[src/rtl/shiftadd_mult_param.sv]
// Sequential shift-and-add multiplier, one multiplier bit per clock, with
// unsigned or two's-complement operation selected per request.
module shiftadd_mult_param #(
  parameter int W = 4
) (
  input  logic           clk,
  input  logic           rst,
  input  logic           start,
  input  logic           signed_mode,
  input  logic [W-1:0]   a,
  input  logic [W-1:0]   b,
  output logic           busy,
  output logic           done,
  output logic [2*W-1:0] mul
);

  localparam int CW = (W > 2) ? $clog2(W) : 1;
  localparam logic [CW-1:0] LAST = CW'(W - 1);

  typedef enum logic [1:0] {
    IDLE,
    CALC,
    FIX
  } state_t;

  state_t         state, state_n;
  logic [2*W-1:0] acc, acc_n, mul_n;
  logic [W-1:0]   mcand, mcand_n, mplier, mplier_n;
  logic [CW-1:0]  count, count_n;
  logic           neg, neg_n, busy_n, done_n;
  logic [W-1:0]   mag_a, mag_b;

  // Signed operands are reduced to magnitudes; -2^(W-1) maps to 2^(W-1),
  // which still fits in W unsigned bits.
  always_comb begin
    mag_a = a;
    mag_b = b;
    if (signed_mode && a[W-1]) mag_a = ~a + 1'b1;
    if (signed_mode && b[W-1]) mag_b = ~b + 1'b1;
  end

  always_comb begin
    state_n  = state;
    acc_n    = acc;
    mcand_n  = mcand;
    mplier_n = mplier;
    count_n  = count;
    neg_n    = neg;
    busy_n   = busy;
    done_n   = 1'b0;
    mul_n    = mul;
    case (state)
      IDLE: begin
        if (start) begin
          state_n  = CALC;
          count_n  = '0;
          acc_n    = '0;
          mcand_n  = mag_a;
          mplier_n = mag_b;
          neg_n    = signed_mode & (a[W-1] ^ b[W-1]);
          busy_n   = 1'b1;
        end
      end
      CALC: begin
        if (mplier[0]) acc_n = acc + ({{W{1'b0}}, mcand} << count);
        mplier_n = mplier >> 1;
        count_n  = count + 1'b1;
        if (count == LAST) state_n = FIX;
      end
      FIX: begin
        mul_n   = neg ? (~acc + 1'b1) : acc;
        done_n  = 1'b1;
        busy_n  = 1'b0;
        state_n = IDLE;
      end
      default: state_n = IDLE;
    endcase
  end

  always_ff @(posedge clk) begin
    if (rst) begin
      state  <= IDLE;
      busy   <= 1'b0;
      done   <= 1'b0;
      mul    <= '0;
      count  <= '0;
      acc    <= '0;
      mcand  <= '0;
      mplier <= '0;
      neg    <= 1'b0;
    end else begin
      state  <= state_n;
      busy   <= busy_n;
      done   <= done_n;
      mul    <= mul_n;
      count  <= count_n;
      acc    <= acc_n;
      mcand  <= mcand_n;
      mplier <= mplier_n;
      neg    <= neg_n;
    end
  end

endmodule
[config.mk]
export PLATFORM = ihp-sg13g2
export DESIGN_NAME = shiftadd_mult_param
export DESIGN_NICKNAME = d
export VERILOG_FILES = /design/src/rtl/shiftadd_mult_param.sv
export SDC_FILE = /design/constraint.sdc
export NUM_CORES = 1
export LEC_CHECK = 0
export ABC_CLOCK_PERIOD_IN_PS = 3100
export BUFFER_PORTS_ARGS = -buffer_cell sg13g2_buf_2
export CAP_MARGIN = 20
export CORE_MARGIN = 22
export CORE_UTILIZATION = 45
export DETAILED_ROUTE_END_ITERATION = 8
export SKIP_CTS_REPAIR_TIMING = 1
export SLEW_MARGIN = 20
export SYNTH_ARGS = -nofsm -noshare
export SYNTH_HDL_FRONTEND = slang
export SYNTH_SLANG_ARGS = --single-unit
[constraint.sdc]
create_clock -name clk -period 3.1 [get_ports clk]
set_input_delay 0.155 -clock clk [delete_from_list [all_inputs] [get_ports clk]]
set_output_delay 0.155 -clock clk [all_outputs]
set_load 0.01 [all_outputs]
[ihp-sg13g2_excerpts/config.mk]
# From ihp-sg13g2/config.mk (excerpt)
# The design's config.mk overrides what is set with ?=.
export DONT_USE_CELLS += \
sg13g2_lgcp_1 \
sg13g2_sighold \
sg13g2_slgcp_1 \
sg13g2_dfrbp_2
export IO_PLACER_V ?= Metal2
export IO_PLACER_H ?= Metal3
export MIN_ROUTING_LAYER    ?= Metal2
export MAX_ROUTING_LAYER    ?= Metal5
[ihp-sg13g2_excerpts/tech.lef]
# From ihp-sg13g2/lef/sg13g2_tech.lef (excerpt)
LAYER Metal1
  TYPE ROUTING ;
  DIRECTION HORIZONTAL ;
  PITCH 0.42 ;
  WIDTH 0.16 ;
END Metal1
LAYER Metal2
  TYPE ROUTING ;
  DIRECTION VERTICAL ;
  PITCH 0.48 ;
  WIDTH 0.20 ;
END Metal2
LAYER Metal3
  TYPE ROUTING ;
  DIRECTION HORIZONTAL ;
  PITCH 0.42 ;
  WIDTH 0.20 ;
END Metal3
LAYER Metal4
  TYPE ROUTING ;
  DIRECTION VERTICAL ;
  PITCH 0.48 ;
  WIDTH 0.20 ;
END Metal4
LAYER Metal5
  TYPE ROUTING ;
  DIRECTION HORIZONTAL ;
  PITCH 0.42 ;
  WIDTH 0.20 ;
END Metal5
# From ihp-sg13g2/lef/sg13g2_stdcell.lef (excerpt)
SITE CoreSite
  CLASS CORE ;
  SIZE 0.48 BY 3.78 ;
END CoreSite
[ihp-sg13g2_excerpts/setRC.tcl]
# From ihp-sg13g2/setRC.tcl (excerpt)
# kohm/um and pF/um, for estimates until the routed wires are extracted.
set_layer_rc -layer Metal2 -resistance 2.53519E-03 -capacitance 1.69121E-04
set_layer_rc -layer Metal3 -resistance 1.54329E-03 -capacitance 1.82832E-04
set_layer_rc -layer Metal4 -resistance 6.31424E-04 -capacitance 1.66454E-04
set_layer_rc -layer Metal5 -resistance 6.84051E-04 -capacitance 8.57431E-05
set_wire_rc -signal -resistance 2.07259E-03 -capacitance 1.73072E-04
set_wire_rc -clock -resistance 2.48603E-03 -capacitance 1.44812E-04
[ihp-sg13g2_excerpts/cells.lib]
/* An excerpt, not the whole library; the values are those that the flow read. It holds, for a
   selection of cell families, the type with the most total area after synthesis of the first run.
   It also covers part of the worst setup path after layout of the first run. Some of that path's
   arcs have their delay table, in full. Of an arc's conditions, only those that set its delay on
   the path are kept. The other tables are samples, cut to their first index points. Everything else
   is left out. */
/* ihp-sg13g2/lib/sg13g2_stdcell_typ_1p20V_25C.lib */
library (sg13g2_stdcell_typ_1p20V_25C) {
  delay_model : table_lookup;
  capacitive_load_unit (1,pf);
  leakage_power_unit : "1pW";
  time_unit : "1ns";
  voltage_unit : "1V";
  nom_temperature : 25;
  nom_voltage : 1.2;
  operating_conditions (sg13g2_stdcell_typ_1p20V_25C) {
    process : 1;
    temperature : 25;
    voltage : 1.2;
  }
  lu_table_template (TIMING_DELAY_7x7ds1) {
    variable_1 : input_net_transition;
    variable_2 : total_output_net_capacitance;
  }
  power_lut_template (passive_POWER_7x1ds1) {
    variable_1 : input_transition_time;
  }
  cell (sg13g2_a21o_1) {
    area : 12.7008;
    pin (X) {
      direction : "output";
      function : "((A1*A2)+B1)";
      timing () {
        related_pin : "A2";
        timing_sense : positive_unate;
        timing_type : combinational;
        when : "!B1";
        cell_rise (TIMING_DELAY_7x7ds1) {
          index_1 ("0.0186, 0.0966, 0.174, 0.3294, 0.6408, 1.263, 2.5074");
          index_2 ("0.001, 0.0234, 0.039, 0.0648, 0.108, 0.18, 0.3");
          values ( \
            "0.0846909, 0.155278, 0.199183, 0.271057, 0.390935, 0.59023, 0.922085", \
            "0.117911, 0.188922, 0.232824, 0.304773, 0.424575, 0.62442, 0.95584", \
            "0.142171, 0.214277, 0.258252, 0.330322, 0.450171, 0.649512, 0.981379", \
            "0.17877, 0.252846, 0.296815, 0.3688, 0.488619, 0.687889, 1.01985", \
            "0.232075, 0.311295, 0.355585, 0.427341, 0.546953, 0.74658, 1.07855", \
            "0.304253, 0.394796, 0.439326, 0.510855, 0.629981, 0.829792, 1.16153", \
            "0.400099, 0.509819, 0.556676, 0.629451, 0.749362, 0.949057, 1.28164" \
          );
        }
      }
    }
    pin (A1) {
      direction : "input";
      capacitance : 0.00271758;
    }
    pin (A2) {
      direction : "input";
      capacitance : 0.00280734;
    }
    pin (B1) {
      direction : "input";
      capacitance : 0.00263163;
    }
  }
  cell (sg13g2_dfrbpq_1) {
    area : 48.9888;
    cell_leakage_power : 510.516;
    pin (Q) {
      direction : "output";
      function : "IQ";
    }
    pin (CLK) {
      direction : "input";
      capacitance : 0.00276968;
      internal_power () {
        rise_power (passive_POWER_7x1ds1) {
          index_1 ("0.0186, 0.0966, 0.174");
          values ( \
            "0.0110468, 0.0106605, 0.0106869" \
          );
        }
      }
    }
    pin (D) {
      direction : "input";
      capacitance : 0.00141962;
    }
    pin (RESET_B) {
      direction : "input";
      capacitance : 0.00508666;
    }
    ff (IQ,IQN) {
      clear : "RESET_B'";
      clocked_on : "CLK";
      next_state : "D";
    }
  }
  cell (sg13g2_nand2_1) {
    area : 7.2576;
    cell_leakage_power : 81.2456;
    pin (Y) {
      direction : "output";
      function : "!(A*B)";
    }
    pin (A) {
      direction : "input";
      capacitance : 0.00288593;
    }
    pin (B) {
      direction : "input";
      capacitance : 0.00297812;
    }
  }
  cell (sg13g2_nor2_1) {
    area : 7.2576;
    cell_leakage_power : 82.9235;
    pin (Y) {
      direction : "output";
      function : "!(A+B)";
    }
    pin (A) {
      direction : "input";
      capacitance : 0.00304068;
    }
    pin (B) {
      direction : "input";
      capacitance : 0.00291906;
    }
  }
  cell (sg13g2_o21ai_1) {
    area : 9.072;
    cell_leakage_power : 126.64;
    pin (Y) {
      direction : "output";
      function : "!((A1+A2)*B1)";
      timing () {
        related_pin : "A2";
        timing_sense : negative_unate;
        timing_type : combinational;
        cell_rise (TIMING_DELAY_7x7ds1) {
          index_1 ("0.0186, 0.0966, 0.174, 0.3294, 0.6408, 1.263, 2.5074");
          index_2 ("0.001, 0.0234, 0.039, 0.0648, 0.108, 0.18, 0.3");
          values ( \
            "0.0584838, 0.216364, 0.323736, 0.501108, 0.797254, 1.29094, 2.11355", \
            "0.0878974, 0.251992, 0.359716, 0.537206, 0.834034, 1.32767, 2.1505", \
            "0.108542, 0.286795, 0.394957, 0.572486, 0.869307, 1.3633, 2.186", \
            "0.138326, 0.351492, 0.466028, 0.646014, 0.942668, 1.43697, 2.25916", \
            "0.182284, 0.454787, 0.590403, 0.787454, 1.09313, 1.58775, 2.4096", \
            "0.246029, 0.602823, 0.773941, 1.01491, 1.36082, 1.8818, 2.7062", \
            "0.341258, 0.812032, 1.03885, 1.34698, 1.78162, 2.39048, 3.28783" \
          );
        }
      }
    }
    pin (A1) {
      direction : "input";
      capacitance : 0.00337155;
    }
    pin (A2) {
      direction : "input";
      capacitance : 0.0033406;
    }
    pin (B1) {
      direction : "input";
      capacitance : 0.00320963;
    }
  }
}
# Word level (Yosys, flattened, before mapping)
# Index checks and enable logic that the tools add are counted.
# word_totals
register_bits,31
input_bits,12
out_inout_bits,10
# op_classes
addsub,5
n_eq_ne,6
shifts,1
mux,16
bitwise_logic,5
reduce_logical,10
# op_table
op,count
$mux W8,3
$pmux W8 S2,1
$mux W4,3
$add A4 B1 Y4 const B,2
$add A8 B1 Y8 const B,1
$add A8 B8 Y8,1
$not A4 Y4,2
$not A8 Y8,1
$pmux W2 S2,2
$pmux W4 S2,1
$reduce_and A2 Y1,4
$shl A4 B2 Y8,1
$mux W2,3
$ne A2 B2 Y1 const B,3
$eq A2 B2 Y1 const B,2
$reduce_bool A2 Y1,2
$reduce_and A3 Y1,1
$add A2 B1 Y2 const B,1
$eq A2 B1 Y1 const B,1
$logic_and A1 B1 Y1,2
$logic_not A2 Y1,1
$mux W1,2
$pmux W1 S2,1
$and A1 B1 Y1,1
$xor A1 B1 Y1,1

# Depth between registers and ports, before layout
# Gate-level depths: netlist of the first run.
# depth
depth_word,5
depth_mapped,9
ltp_nobuf,7

# Least setup slack after synthesis of the first run
# OpenSTA, ideal clock, no wires.
# synth_timing
path_type,reg-to-reg
startpoint,reg count[1]
endpoint,reg acc[6]
setup_time_ps,117
arrival_ps,1146
path_slack_ps,1838
path_stages_with_launch,8
cell_sequence,dfrbpq_1 -> mux2_2 -> mux2_1 -> and2_2 -> or2_2 -> nor4_1 -> nand3b_1 -> a21o_1
# synth_between
elab_chain_len,4
# synth_lines
element,line_no,source
from (decl),29,"logic [CW-1:0] count, count_n;"
from (signal assigned),96,count <= count_n;
$shl A4 B2 Y8,65,"if (mplier[0]) acc_n = acc + ({{W{1'b0}}, mcand} << count);"
$add A8 B8 Y8,65,
$mux W8,65,
$pmux W8 S2,52,case (state)
to (signal assigned),97,acc <= acc_n;
to (decl),27,"logic [2*W-1:0] acc, acc_n, mul_n;"
# No other way between the ends. The select of a mux whose other input is x is not followed.
# A chain may end at the register's enable or synchronous reset.

# Worst setup path in the final report of the first run
# layout_timing
startpoint,reg count[0]
endpoint,reg acc[6]
# The elaborated chain is that of the path after synthesis.

# Cells and area after synthesis of the first run, for the excerpt's cell types
# synth_cell_usage
cell_type,count,total_area_um2
dfrbpq_1,31,1518.7
o21ai_1,33,299.4
nand2_1,34,246.8
nor2_1,27,196.0
a21o_1,6,76.2
other types (31),152,1609.1
total,283,3946.1

# Slew, load and delay along the final worst setup path of the first run
# Loads are pin plus wire capacitance. Wire resistance can move a delay away from a plain table lookup.
# layout_launch
path_type,reg-to-reg
launch_clock_arrival_ns,0.2214
# layout_path_arcs
cell_type,arc,edges,wire_delay_in_ns,input_transition_ns,fanout,load_cap_pF,cell_delay_ns
dfrbpq_1,CLK->Q,rise->fall,0.0000,0.0346,3,0.0088,0.1812
buf_1,A->X,fall->fall,0.0000,0.0359,8,0.0273,0.1241
buf_1,A->X,fall->fall,0.0001,0.0906,6,0.0261,0.1453
nor2b_2,A->Y,fall->rise,0.0001,0.0871,3,0.0130,0.0877
a22oi_1,B2->Y,rise->fall,0.0001,0.0786,3,0.0125,0.1087
o21ai_1,A2->Y,fall->rise,0.0000,0.0993,3,0.0120,0.1691
and4_1,A->X,rise->rise,0.0001,0.1538,8,0.0409,0.2966
a221oi_1,A2->Y,rise->fall,0.0009,0.1804,1,0.0047,0.1324
a21oi_1,A2->Y,fall->rise,0.0000,0.0920,1,0.0042,0.1006
a21o_1,A2->X,rise->rise,0.0000,0.0674,1,0.0027,0.1108
# layout_path_end
arrival_ns,1.6792
t_required_ns,3.2138
path_slack_ns,1.5346

==> qor.txt, run 1 <==
status: complete, no violations
Metal3 Wirelength: 3150 µm
final hold vios: 0
reg-to-reg endpoint: acc[6]
via count: 1988
Worst Path Arrival: 1.68 ns
cell class contributing the biggest share of worst-path delay: compound AO/OA/AOI/OAI gates
vias in the first global route: 1972
smallest setup slack after layout: 1.53 ns
Seq/Total Area, Yosys: 38.5%
clock buffer depth: 2
Pleak: 268 nW
CP startpoint: count[0]
CP bufs+invs: 2
Pint: 0.688 mW
Sw Ratio: 17.9%
fin cells: 344
most common cell after layout, fill and taps aside: nand2_1
Yosys cell types: 36
Crit. End Element: flop
Initial Util: 46.7%
post-route setup TNS: 0 ns
router iterations before antenna repair: 4
Core Rows: 24
reg2reg path depth: 9
Hold Startpoint: a[0]
worst path cell trace: buf_1 > buf_1 > nor2b_2 > a22oi_1 > o21ai_1 > and4_1 > a221oi_1 > a21oi_1 > a21o_1
commonest cells after routing, fill and taps aside: nand2_1 (34), o21ai_1 (33), dfrbpq_1 (31), tiehi (31), nor2_1 (27)
Critical R2R Launch: count[0]
Max VDD drop: 0.00156 V
Final Max Slew Viols: 0
MaxCap Viol Count: 0
Flop pwr share: 67.1%
Placement Cell Area: 4280 µm²
Startpoint Class: flop
DR iter-0 viols: 100
Fin Hold WS: 0.112 ns
Final Cell Area: 4420 µm²
hold endpoint: mcand[0]
Die Wd: 138 µm
# Taps: 0
fin util: 52.3%
Crit Path Category: flop to flop
xor and xnor area share after synthesis: 5.15%
ratio of cells with drive above 1 in the final layout: 11.3%
RSZ-0062 raised after global routing: false
post-synthesis compound-gate area fraction: 17.8%
fin nets: 357
delay of the slowest critical-path stage: 0.30 ns
Worst-Skew Late Latency: 0.23 ns
CTS tree: built
average wire per standard cell: 19.9 µm
maximum operating frequency: 0.639 GHz
Cell Count Post-Placement: 334
global-route wire length before repair: 11300 µm
Worst-Margin Slew: 0.382 ns
Psw: 0.150 mW
Req. time, crit path: 3.21 ns
clock sinks: 31
CTS Buf Count: 9
# IOs: 22
post-synthesis simple-gate area fraction: 30.1%
Post-DP HPWL: 5270 µm
Die ar.: 18900 µm²
pre-CTS WS: 1.58 ns
Tcrit/Tclk final: 50.5%
Vias/cell: 5.78
max-fanout violation count: 0
post-synthesis register bit count: 31
drt drc: 0
GPL Wtd Cong: 0.492
port buffer count: 21
worst hold path type: primary input to flop
largest net degree at the start of global routing: 9
top_reg_cell synth: dfrbpq_1
Metal4 WL: 278 µm
cell mode on critical path: buf_1
post-synthesis cell area: 3950 µm²
core footprint: 8450 µm²
Rel. slew slack: 84.8%
antenna violations before repair: 0
YS warnings: 1
P&R area growth vs syn: 12.0%
CTS H-Tree Depth: 3
minimum clock period: 1.57 ns
R2R setup slack: 1.53 ns
final setup fails: 0
combinational share of power: 8.4%
grt ovf: 0
Syn Area/Cell: 13.9 µm²
Final Skew: 0.00950 ns
Cells on Worst Hold Path: 3
CP max FO: 8
DRT Wirelength: 6860 µm
instance count of the mapped netlist: 283
CTS root buf: buf_4
wire length on Metal2: 3430 µm
Die Ht: 138 µm
PnR Total Power: 0.838 mW
power per standard cell area: 190 nW/µm²
Clock power frac: 24.5%
main combinational cell family by area after synthesis: simple AND/OR/NAND/NOR gates
All-Layer GR Usage: 5.20%
fraction of synthesized area in multiplexers: 1.89%
clock transition at the registers of the reported paths: 0.04 ns
CP max stage cell: and4_1
antenna cell count: 0
remaining antenna violation count: 0
## worst min-delay path, stage by stage
cell     delay [ns]
buf_2          0.06
nand2_1        0.03
a21oi_1        0.05
## how the worst max path moves through the flow
stage / to / cells after the start
finish: acc[6] / 9
global route: acc[7] / 9
CTS: acc[6] / 9
detailed placement: acc[6] / 9
global placement: acc[6] / 8
floorplan: acc[6] / 7
## state kept, by name, indices dropped and copies added (netlist names)
name	flops
mplier	4
acc	8
state	2
mul	8
done	1
neg	1
count	2
busy	1
mcand	4
## layout make-up
type                            count  area, µm²
Fill cell                         504       4030
Tie cell                           31        225
Clock buffer                        9        131
Timing Repair Buffer               37        307
Sequential cell                    31       1520
Clock inverter                      1       5.44
Inverter                           12       65.3
Multi-Input combinational cell    223       2170
## routing by layer
metal   global-route usage [%]  share of wire, %  up-vias
Metal3                    8.28                46       34
Metal4                       0               4.1        0
Metal2                    13.1                50      857
Metal1                       -                 -     1097
Metal5                       0                 0        -
## kinds of logic (layout without fill, tap and decap cells)
| family | after synthesis | count (layout) |
|---|---|---|
| buffers and inverters | 28 | 59 |
| XOR/XNOR | 14 | 14 |
| other | 1 | 31 |
| AND/OR/NAND/NOR | 135 | 135 |
| flip-flops | 31 | 31 |
| multiplexers | 4 | 4 |
| AO/OA/AOI/OAI | 70 | 70 |
## power by group through the flow
stage               Clock, mW  Sequential, mW  Combinational, mW
CTS                     0.213           0.562             0.0702
global placement            0           0.569             0.0692
floorplan                   0           0.567             0.0511
detailed placement          0           0.568             0.0700
finish                  0.205           0.562             0.0701
global route            0.230           0.563             0.0788
## cell usage after synthesis, types with 2 or more instances
master	number	share of area, %
nand2_1	34	6.3
o21ai_1	33	7.6
dfrbpq_1	31	38
nor2_1	27	5.0
a21oi_1	18	4.1
nand3_1	16	3.7
inv_1	12	1.7
nor3_1	11	2.5
buf_1	9	1.7
a22oi_1	7	1.9
or2_1	7	1.6
xnor2_1	7	2.6
xor2_1	7	2.6
a21o_1	6	1.9
and2_1	6	1.4
nor4_1	6	1.7
nand2b_1	5	1.1
nor2b_1	5	1.1
a221oi_1	4	1.5
buf_8	4	2.4
and4_1	3	1.1
buf_2	3	0.69
mux2_1	3	1.4
nand4_1	3	0.83
a21oi_2	2	0.74
and2_2	2	0.55
and3_1	2	0.64
or4_1	2	0.74
Power figures use the tool's default switching activity.
==> inputs of run 2 (changes only) <==
- ABC_CLOCK_PERIOD_IN_PS: 3100 -> 1600
- clock period: 3.1 -> 1.6 ns (I/O delays scaled with it)
==> run 2 against run 1 <==
Compared with the run above:
- register-to-register slack worse by 1.4 ns
- critical endpoint unchanged
- worst setup slack worse by 1.4 ns
- non-clock buffer count up 3
- first-iteration DRC count down 4.0%
- die area unchanged
- largest power group unchanged
- power up 93%
- clock skew down 0.00081 ns
- highest routed layer unchanged
- critical path depth down 2
- combinational power up 94%
==> qor.txt, run 2 (same netlist as run 1, synthesis figures left out) <==
post-route setup TNS: 0 ns (unchanged)
P&R area growth vs syn: 12.7%
storage element area: 1520 µm² (unchanged)
PnR Total Power: 1.62 mW (+93%)
via count: 2027 (+2.0%)
# IOs: 22 (unchanged)
CP startpoint: mcand[1]
wire length on Metal2: 3410 µm (-0.52%)
average wire per standard cell: 19.8 µm (-0.75%)
largest net degree at the start of global routing: 9 (unchanged)
Psw: 0.286 mW (+91%)
Metal3 Wirelength: 3250 µm (+2.9%)
CTS root buf: buf_4
combinational share of power: 8.4% (about the same)
Die Ht: 138 µm (unchanged)
Top Registers: acc x8, mul x8
remaining antenna violation count: 0 (unchanged)
DRT Wirelength: 6870 µm (+0.12%)
Layout fillers: 511 (+1.4%)
port buffer count: 21 (unchanged)
CTS Buf Count: 9 (unchanged)
commonest cells after routing, fill and taps aside: nand2_1 (34), o21ai_1 (33), dfrbpq_1 (31), tiehi (31), nor2_1 (27)
Post-DP HPWL: 5420 µm (+2.8%)
Vias/cell: 5.84 (+1.1%)
clock transition at the registers of the reported paths: 0.04 ns (about the same)
CTS tree: built
antenna cell count: 0 (unchanged)
core footprint: 8450 µm² (unchanged)
Multi-input gate area: 2170 µm² (unchanged)
Crit Path Category: flop to flop
Hold Startpoint: rst
vias in the first global route: 2002 (+1.5%)
drt drc: 0 (unchanged)
Die Wd: 138 µm (unchanged)
Pint: 1.33 mW (+94%)
CTS H-Tree Depth: 3 (unchanged)
router iterations before antenna repair: 4 (unchanged)
Worst-Skew Late Latency: 0.22 ns (about the same)
Final Skew: 0.00868 ns (-0.000814 ns)
fin nets: 360 (+0.84%)
Die ar.: 18900 µm² (unchanged)
Critical R2R Launch: mcand[1]
# Taps: 0 (unchanged)
ratio of cells with drive above 1 in the final layout: 11.5% (+0.19 points)
DR iter-0 viols: 96 (-4.0%)
Flop pwr share: 67.3% (+0.2 points)
Pleak: 264 nW (-1.6%)
clock buffer depth: 2 (unchanged)
Rel. slew slack: 87.8% (+3.1 points)
Worst-Margin Slew: 0.305 ns (-0.0768 ns)
CP max FO: 8 (unchanged)
worst hold path type: primary input to flop
status: complete, no violations
RSZ-0062 raised after global routing: false
MaxCap Viol Count: 0 (unchanged)
Clock power frac: 24.3% (-0.2 points)
Req. time, crit path: 1.70 ns (-1.51 ns)
All-Layer GR Usage: 5.24% (+0.042 points)
grt ovf: 0 (unchanged)
Startpoint Class: flop
minimum clock period: 1.44 ns (-0.127 ns)
Tcrit/Tclk final: 89.9% (+39 points)
Worst Path Arrival: 1.54 ns (-0.14 ns)
Initial Util: 46.7% (unchanged)
Final Max Slew Viols: 0 (unchanged)
clock sinks: 31 (unchanged)
Sw Ratio: 17.7% (-0.24 points)
Max VDD drop: 0.00430 V (+180%)
most common cell after layout, fill and taps aside: nand2_1
Crit. End Element: flop
power per standard cell area: 364 nW/µm² (+92%)
Core Rows: 24 (unchanged)
antenna violations before repair: 0 (unchanged)
final hold vios: 0 (unchanged)
max-fanout violation count: 0 (unchanged)
final setup fails: 0 (unchanged)
GPL Wtd Cong: 0.492 (about the same)
global-route wire length before repair: 11400 µm (+1.1%)
Metal4 WL: 211 µm (-24%)
maximum operating frequency: 0.695 GHz (+8.8%)
[run 2: changes by cell type in the layout (fill, tap and decap cells not counted), sizes merged]
cell / change
buf: +3
[run 2: metal layers]
layer   GRT usage, %  share of wire [%]  up-vias
Metal1             -                  -     1100
Metal2          12.4                 50      895
Metal3          8.96                 47       32
Metal4             0                3.1        0
Metal5             0                  0        -
[run 2: path summary, 6_finish.rpt]
kind / cells past startpoint / to / slack, ns
worst min-delay path: 2 / acc[1] / 0.05
worst max register to register: 7 / acc[6] / 0.16
worst min register to register: 2 / mul[4] / 0.28
worst max-delay path: 7 / acc[6] / 0.16
[run 2: layout make-up]
type	count	share of cell area (%)
inverter	12	1.47
sequential	31	34.1
tie	31	5.06
multi-input combinational	223	48.7
timing repair buffer	40	7.54
clock inverter	1	0.122
clock buffer	9	2.94
[run 2: power by group through the flow]
| stage | logic, mW | clock network (mW) | registers [mW] |
|---|---|---|---|
| 6_report | 0.136 | 0.394 | 1.09 |
| 4_1_cts | 0.135 | 0.415 | 1.09 |
| 2_1_floorplan | 0.0990 | 0 | 1.10 |
| 5_1_grt | 0.153 | 0.453 | 1.09 |
| 3_3_place_gp | 0.134 | 0 | 1.10 |
| 3_5_place_dp | 0.135 | 0 | 1.10 |
[run 2: stage by stage]
stage	hold slack (ns)	utilization, %	std cells	cell area [µm²]	setup slack, ns
finish	0.0484	52.7	347	4450	0.162
CTS	0.0358	52.7	347	4450	0.185
global route	0.0318	52.7	347	4450	0.0568
floorplan	0.186	-	313	4160	0.338
global placement	0.268	51.1	337	4310	0.218
detailed placement	0.275	51.1	337	4310	0.200
[run 2: critical path, cell delays in order (launching register included)]
cell	delay, ns
dfrbpq_1	0.24
nor2b_2	0.16
a22oi_1	0.11
o21ai_1	0.16
and4_1	0.30
a221oi_1	0.13
a21oi_1	0.11
a21o_1	0.11
